$ cat config.mk
export PLATFORM = ihp-sg13g2
export DESIGN_NAME = dcache_mem_stage
export DESIGN_NICKNAME = d
export VERILOG_FILES = /design/src/rtl/dcache_mem_stage.sv
export SDC_FILE = /design/constraint.sdc
export NUM_CORES = 2
export LEC_CHECK = 0
export BUFFER_PORTS_ARGS = -buffer_cell sg13g2_buf_4
export CAP_MARGIN = 10
export CORE_MARGIN = 22
export CORE_UTILIZATION = 45
export DETAILED_ROUTE_END_ITERATION = 8
export PLACE_DENSITY_LB_ADDON = 0.3
export SLEW_MARGIN = 25
export SYNTH_ARGS = -nofsm -noshare
export SYNTH_HDL_FRONTEND = slang
export SYNTH_SLANG_ARGS = --single-unit
export TNS_END_PERCENT = 50
$ cat constraint.sdc
create_clock -name clk -period 2.37 [get_ports clk]
set_clock_uncertainty 0.2 [all_clocks]
set_input_delay 0.1185 -clock clk [delete_from_list [all_inputs] [get_ports clk]]
set_output_delay 0.1185 -clock clk [all_outputs]
set_load 0.01 [all_outputs]
$ cat src/rtl/dcache_mem_stage.sv
// Direct-mapped write-back, write-allocate data cache between the ALU and writeback stages.
// Optional hit/miss counters are compiled in when DCACHE_STATS_EN is defined.
module dcache_mem_stage #(
    parameter int unsigned ARCH_BITS        = 32,
    parameter int unsigned MEMORY_LINE_BITS = 128,
    parameter int unsigned LINES            = 4,
    parameter int unsigned INDEX_BITS       = 2
) (
    input  logic                        clk,
    input  logic                        rst,
    input  logic                        reqValid,
    input  logic                        reqWrite,
    input  logic                        reqByte,
    input  logic [ARCH_BITS-1:0]        reqAddr,
    input  logic [ARCH_BITS-1:0]        reqWData,
    output logic [ARCH_BITS-1:0]        rData,
    output logic                        rDataValid,
    output logic                        stall,
    output logic [ARCH_BITS-1:0]        memReadAddr,
    output logic                        memReadReq,
    input  logic [MEMORY_LINE_BITS-1:0] memData,
    input  logic                        memDataValid,
    output logic [ARCH_BITS-1:0]        memWriteAddr,
    output logic [MEMORY_LINE_BITS-1:0] memWriteData,
    output logic                        memWriteReq,
    input  logic                        memWriteDone,
    output logic [31:0]                 hitCount,
    output logic [31:0]                 missCount
);
    localparam int unsigned OffBits = 4;
    localparam int unsigned TagBits = ARCH_BITS - OffBits - INDEX_BITS;

    typedef enum logic [1:0] {StIdle, StWriteback, StRefill} state_e;

    state_e                      state_q;
    logic                        valid_q [LINES];
    logic                        dirty_q [LINES];
    logic [TagBits-1:0]          tag_q   [LINES];
    logic [MEMORY_LINE_BITS-1:0] data_q  [LINES];
    logic [INDEX_BITS-1:0]       miss_idx_q;
    logic [TagBits-1:0]          miss_tag_q;
    logic                        mem_read_req_q, mem_write_req_q;
    logic [ARCH_BITS-1:0]        mem_read_addr_q, mem_write_addr_q;
    logic [MEMORY_LINE_BITS-1:0] mem_write_data_q;

    logic [INDEX_BITS-1:0]       idx;
    logic [TagBits-1:0]          tag;
    logic                        hit, miss;
    logic [6:0]                  word_off, byte_off;
    logic [MEMORY_LINE_BITS-1:0] cur_line, store_line;

    assign idx      = reqAddr[OffBits +: INDEX_BITS];
    assign tag      = reqAddr[ARCH_BITS-1 -: TagBits];
    assign word_off = {reqAddr[3:2], 5'b0};
    assign byte_off = {reqAddr[3:0], 3'b0};
    assign cur_line = data_q[idx];

    // Lookups only happen in IDLE; any other state is already stalling the pipe.
    assign hit  = (state_q == StIdle) && reqValid && valid_q[idx] && (tag_q[idx] == tag);
    assign miss = (state_q == StIdle) && reqValid && !hit;

    assign rDataValid = hit;
    assign stall      = (state_q != StIdle) || miss;

    always_comb begin
        rData      = '0;
        store_line = cur_line;
        if (hit && !reqWrite) begin
            rData = reqByte ? {{(ARCH_BITS-8){1'b0}}, cur_line[byte_off +: 8]}
                            : cur_line[word_off +: ARCH_BITS];
        end
        if (reqByte) begin
            store_line[byte_off +: 8] = reqWData[7:0];
        end else begin
            store_line[word_off +: ARCH_BITS] = reqWData;
        end
    end

    always_ff @(posedge clk or negedge rst) begin
        if (!rst) begin
            state_q          <= StIdle;
            miss_idx_q       <= '0;
            miss_tag_q       <= '0;
            mem_read_req_q   <= 1'b0;
            mem_write_req_q  <= 1'b0;
            mem_read_addr_q  <= '0;
            mem_write_addr_q <= '0;
            mem_write_data_q <= '0;
            for (int i = 0; i < LINES; i++) begin
                valid_q[i] <= 1'b0;
                dirty_q[i] <= 1'b0;
                tag_q[i]   <= '0;
                data_q[i]  <= '0;
            end
        end else begin
            unique case (state_q)
                StIdle: begin
                    if (hit && reqWrite) begin
                        data_q[idx]  <= store_line;
                        dirty_q[idx] <= 1'b1;
                    end else if (miss) begin
                        miss_idx_q      <= idx;
                        miss_tag_q      <= tag;
                        mem_read_addr_q <= {tag, idx, 4'b0};
                        if (valid_q[idx] && dirty_q[idx]) begin
                            mem_write_addr_q <= {tag_q[idx], idx, 4'b0};
                            mem_write_data_q <= cur_line;
                            mem_write_req_q  <= 1'b1;
                            state_q          <= StWriteback;
                        end else begin
                            mem_read_req_q <= 1'b1;
                            state_q        <= StRefill;
                        end
                    end
                end
                StWriteback: begin
                    if (memWriteDone) begin
                        dirty_q[miss_idx_q] <= 1'b0;
                        mem_write_req_q     <= 1'b0;
                        mem_read_req_q      <= 1'b1;
                        state_q             <= StRefill;
                    end
                end
                StRefill: begin
                    // Uses the captured miss index/tag so a flushed request still installs.
                    if (memDataValid) begin
                        data_q[miss_idx_q]  <= memData;
                        valid_q[miss_idx_q] <= 1'b1;
                        dirty_q[miss_idx_q] <= 1'b0;
                        tag_q[miss_idx_q]   <= miss_tag_q;
                        mem_read_req_q      <= 1'b0;
                        state_q             <= StIdle;
                    end
                end
                default: state_q <= StIdle;
            endcase
        end
    end

    assign memReadReq   = mem_read_req_q;
    assign memWriteReq  = mem_write_req_q;
    assign memReadAddr  = mem_read_addr_q;
    assign memWriteAddr = mem_write_addr_q;
    assign memWriteData = mem_write_data_q;

`ifdef DCACHE_STATS_EN
    logic [31:0] hit_cnt_q, miss_cnt_q;

    always_ff @(posedge clk or negedge rst) begin
        if (!rst) begin
            hit_cnt_q  <= '0;
            miss_cnt_q <= '0;
        end else begin
            if (hit) hit_cnt_q <= hit_cnt_q + 32'd1;
            if (miss) miss_cnt_q <= miss_cnt_q + 32'd1;
        end
    end

    assign hitCount  = hit_cnt_q;
    assign missCount = miss_cnt_q;
`else
    assign hitCount  = '0;
    assign missCount = '0;
`endif

endmodule

# [After elaboration in Yosys (flattened, before gate mapping)]
# Index checks and enable logic that the tools add are counted.
[word_totals] input_bits=199 regBits=840 word_cells=132 output_inout_bits=292
[classes] n_reduce_logical=25 addsub=2 bitwise_logic=7 muxes=54 shifts=6 eq_ne=10 order_cmp=4
[ops] operator="bitwise mux 512 bit" count=2
[ops] operator="2-to-1 mux 512 bit" count=2
[ops] operator="one-hot mux 512 bit (2 select lines)" count=1
[ops] operator="2-to-1 mux 128 bit" count=5
[ops] operator="demux 128 bit (select 2 bit)" count=2
[ops] operator="binary-select mux 128 bit (select 2 bit)" count=1
[ops] operator="bitwise mux 128 bit" count=2
[ops] operator="variable shift 32 x 9 -> 128 bit (first input constant)" count=1
[ops] operator="variable shift 8 x 9 -> 128 bit (first input constant)" count=1
[ops] operator="variable part select 128 x 8 -> 32 bit" count=1
[ops] operator="variable part select 128 x 8 -> 8 bit" count=1
[ops] operator="variable part select 32 x 9 -> 128 bit" count=1
[ops] operator="variable part select 8 x 9 -> 128 bit" count=1
[ops] operator="bitwise mux 104 bit" count=1
[ops] operator="2-to-1 mux 26 bit" count=3
[ops] operator="2-to-1 mux 32 bit" count=2
[ops] operator="binary-select mux 26 bit (select 2 bit)" count=1
[ops] operator="demux 26 bit (select 2 bit)" count=1
[ops] operator="== test 26 bit" count=1
[ops] operator="negation 7 -> 9 bit" count=2
[ops] operator="2-to-1 mux 1 bit" count=15
[ops] operator="2-to-1 mux 4 bit" count=3
[ops] operator="one-hot mux 4 bit (3 select lines)" count=1
[ops] operator="AND reduction 4 bit" count=3
[ops] operator="27 further kinds" count=54

# [Logic depth before layout (Yosys ltp)]
[logic_depth] ltp_word=11 ltp_mapped=15

# [Worst setup path after synthesis]
# OpenSTA, ideal clock, no wires.
[synth_path] path_kind="input-to-reg" start="input reqAddr[4]" end="register mem_write_data_q[36] (netlist: memWriteData[36])" stages=14 path_buffers=7 arrival_ns=1.667 path_slack_ns=0.381 cell_sequence="buf_16 > mux4_1 > or2_1 > a221oi_1 > and4_1 > buf_8 > nand3_1 > buf_4 > o21ai_1 > buf_2 > buf_8 > buf_16 > buf_16 > mux2_1"
[synth_between] elab_chain_cells=9
[synth_lines] element="start, declared" line_no="14" text="input logic [ARCH_BITS-1:0] reqAddr,"
[synth_lines] element="inverter 2 -> 3 bit (implied by the code) *" line_no="56, 59, 105"
[synth_lines] element="binary-select mux 26 bit (select 2 bit) or binary-select mux 1 bit (select 2 bit) (tied branches)" line_no="59, 105"
[synth_lines] element="2-to-1 mux 26 bit (implied by the code) or 2-to-1 mux 1 bit (tied branches) (2 in a row)" line_no="59, 105"
[synth_lines] element="== test 26 bit or logical AND 1 bit (tied branches)" line_no="59" text="assign hit = (state_q == StIdle) && reqValid && valid_q[idx] && (tag_q[idx] == tag);"
[synth_lines] element="logical AND 1 bit" line_no="59"
[synth_lines] element="logical NOT 1 bit or logical AND 1 bit (tied branches)" line_no="60, 98"
[synth_lines] element="logical AND 1 bit or inverter 1 bit (tied branches)"
[synth_lines] element="AND reduction 4 bit (no line)"
[synth_lines] element="end signal, assigned" line_no="107" text="mem_write_data_q <= cur_line;"
[synth_lines] element="end, declared" line_no="44" text="logic [MEMORY_LINE_BITS-1:0] mem_write_data_q;"
# Mark *: on every way between the ends. The rest lies on a longest branch, timed or not. The select of a mux whose other input is x is not followed.
# A chain may end at the register's enable or synchronous reset.

# [Worst setup path after layout]
[layout_path] start="register tag_q[51] in the netlist's numbering" end="output rData[30]"
[layout_between] elab_chain_cells=7
[layout_lines] element="start, declared" line_no="38" text="logic [TagBits-1:0] tag_q [LINES];"
[layout_lines] element="start signal, assigned by index" line_no="130" text="tag_q[miss_idx_q] <= miss_tag_q;"
[layout_lines] element="binary-select mux 26 bit (select 2 bit)" line_no="59"
[layout_lines] element="2-to-1 mux 26 bit (implied by the code) (2 in a row)" line_no="59"
[layout_lines] element="== test 26 bit" line_no="59"
[layout_lines] element="logical AND 1 bit" line_no="59"
[layout_lines] element="logical AND 1 bit" line_no="68" text="if (hit && !reqWrite) begin"
[layout_lines] element="2-to-1 mux 32 bit" line_no="68"
[layout_lines] element="end, declared" line_no="16" text="output logic [ARCH_BITS-1:0] rData,"
# Every way passes these cells. The select of a mux whose other input is x is not followed.

==> impl_metrics.toml <==
[floorplanning]
taps = 0
dieArea_sq_um = 234100
fp.dieW_um = 483.9
io_pins = 491
fp.dieH_um = 483.9
initial_core_util_pct = 45.16
core-area_sq_um = 192800
rows = 116

[worst_hold_path]
worstHoldPathType = "in2reg"
hp-start = "reqWData[3]"

[grt]
grt_pass1_vias = 41360
grt_pass1_wl_mm = 353.3
grt_most_used_layer = "Metal2"
use_metal2_pct = 31.24
grtUsagemetal4_pct = 1.641
grt.total_usage_pct = 13.41
gr-total-overflow = 0
antenna_found_initial = 1
grtUsagemetal3_pct = 21.65
grt_start_max_net_pins = 17

[cells_and_area]
fin_nets = 6043
fin_area_sq_um = 108800
final_common_cell = "mux2_1"
area_growth_pct = 24.95
n_fill_cell = 9809
layout-drive-gt1-share_pct = 16.42
final_util_pct = 56.43
final_cell_mix = "1147 x mux2_1, 809 x dfrbpq_1, 758 x buf_1"
diodes = 0

[cts]
clock_path_buffers = 3
path_clk_slew_ns = 0.03
clockRootBuffer = "buf_16"
cts_buffers = 119
cts_tree = "built"
cts_sinks = 812
htreeDepth = 4
clock_latency_ns = 0.37

[logic_synthesis]
ys_ff_latch = 812
yosysTopAreaCell = "dfrbpq_1"
syn_area_sq_um = 87060
synth.top_cell.area_share_pct = 45.69
yosys_warnings = 1
syn_avg_cell_area_sq_um = 19.03
netlist_instances = 4575
ys_seq_area_share_pct = 45.69
yosys-top-cells-area = "dfrbpq_1 46%, mux2_1 24%, o21ai_1 4.7%"
synth.distinct_cells = 34

[route]
wl_metal2_mm = 117.3
dr_wl_metal4_mm = 20.22
detail-route-antenna-nets = 0
dr.first_iter.drc_count = 3143
drc = 0
wl_metal3_mm = 112.7
post_drt_wl_per_cell_um = 42.93
drt-total-wl_mm = 251.3
avgViaCountPerCell = 7.017
firstDrtPassIters = 5
vias = 41070

[sta]
relSlewSlack_pct = 76.42
rsz0062_at_grt = "true"
hold_viol_final = 0
drv_fanout = 1
worstMarginPinSlew_ns = 0.5912
layout_setup_ws_ns = -0.3138
finalCriticalPeriod_ns = 2.684
fmax_ghz = 0.3726
setup_viol = 74
drv_slew = 0
post-route-period-util_pct = 113.2

[power_and_ir_drop]
p_leak_nw = 6206
power_density_nw_per_um2 = 500.9
ir_drop_uv = 16780

[setup_path]
criticalPathCategory = "reg2out"
timing.rr.start = "tag_q[51]"
crit_required_ns = 2.05
arrival_ns = 2.37
end_kind = "output port"
crit_path_max_fanout = 6
critPathLaunch = "tag_q[51]"
crit_path_start_kind = "flop"

[job]
cap_violations = 0

[placement]
post_dp_cell_area_sq_um = 98200
numPortBuffers = 418
dp_hpwl_mm = 202.0
gp_congestion = 0.5915

[status]
status = "finished, violations left"
violations = "max-fanout violations, negative setup slack"
==> state kept, by name, summed over array words and instances (netlist names), 2 cells and up <==
| name | flops |
|---|---|
| state_q | 2 |
| data_q | 512 |
| tag_q | 104 |
| memWriteData | 128 |
| valid_q | 4 |
| memWriteAddr | 28 |
| dirty_q | 4 |
| miss_tag_q | 25 |
| memReadAddr | 2 |
==> critical path: stages, from the launching register on <==
cell      delay (ns)
dfrbpq_1        0.18
mux4_1          0.20
xnor2_1         0.14
buf_1           0.11
nand3_1         0.09
nor4_2          0.18
nand3_1         0.17
buf_8           0.13
buf_8           0.07
or3_2           0.24
buf_8           0.12
nor3_2          0.16
buf_2           0.14
buf_8           0.08
==> cell type report <==
cell class | instances | area (sq um) | share of cell area (%)
Tie cell | 72 | 522.5 | 0.4803
Clock buffer | 129 | 5851 | 5.379
Multi-Input combinational cell | 2997 | 39990 | 36.76
Clock inverter | 1 | 10.89 | 0.01001
Timing Repair Buffer | 1728 | 22010 | 20.23
Sequential cell | 812 | 39780 | 36.57
Inverter | 114 | 622.3 | 0.5721
==> per-layer routing <==
layer	vias to the layer above	share of wire, %
Metal1	19270	-
Metal2	19660	47
Metal3	2065	45
Metal4	76	8.0
Metal5	-	0.43
==> stage by stage <==
stage	setup TNS [ns]	hold WS, ns	instances	worst slack, ns	power [W]
6_report	-8.291	0.08229	5853	-0.3138	0.05449
5_1_grt	-59.58	0.01143	5853	-0.4632	0.05628
4_1_cts	-10.38	0.0006810	5844	-0.3328	0.05411
3_5_place_dp	-28.21	0.09347	5505	-0.4149	0.04172
3_3_place_gp	-25.44	0.08822	5502	-0.4194	0.04147
2_1_floorplan	0	0.01551	4646	0.3809	0.03525
==> synth_stat cells <==
library cell,count
a21o_1,7
a21oi_1,66
a21oi_2,2
a221oi_1,28
a22oi_1,238
and2_1,52
and3_1,1
and4_1,3
buf_1,460
buf_16,17
buf_2,76
buf_4,37
buf_8,61
dfrbpq_1,812
inv_1,113
inv_2,1
mux2_1,1147
mux4_1,87
nand2_1,554
nand2b_1,26
nand3_1,173
nand3b_1,7
nand4_1,11
nor2_1,42
nor2b_1,46
nor3_1,5
nor4_1,7
nor4_2,1
o21ai_1,452
or2_1,18
or3_1,1
tielo,1
xnor2_1,20
xor2_1,3
==> path summary, 6_finish.rpt <==
kind | cells past startpoint | slack (ns) | to
max | 13 | -0.31 | rData[30]
min | 5 | 0.08 | data_q[67]
max reg2reg | 16 | -0.04 | memWriteData[49]
min reg2reg | 1 | 0.10 | valid_q[0]
max in group asynchronous | 6 | 0.84 | memWriteData[33]
min in group asynchronous | 3 | 0.37 | data_q[330]
==> kinds of logic (layout without fill, tap and decap cells) <==
logic type      after synthesis  after routing  share of synthesized area [%]
mux                        1234           1234                          27.71
simple gates                947            947                          8.735
flops                       812            812                          45.69
compound gates              793            793                          8.967
buf+inv                     765           1972                          8.497
xor+xnor                     23             23                         0.3835
other cells                   1             72                       0.008337
==> report_power, final <==
group,switching (W),internal [W]
Clock,0.00426,0.00789
Combinational,0.00727,0.00783
Sequential,0.00196,0.0253
Total,0.0135,0.0410
==> repair_timing <==
| action | 4_1_cts | 5_1_grt |
|---|---|---|
| resized for setup | 56 | 113 |
| setup endpoints to repair | 58 | 643 |
| hold endpoints to repair | 559 | 0 |
| setup buffers | 41 | 24 |
| pin swaps | 20 | 12 |
| gates cloned | 0 | 0 |
| hold buffers | 168 | 0 |
Note: power is estimated with default switching activity, not from simulation.
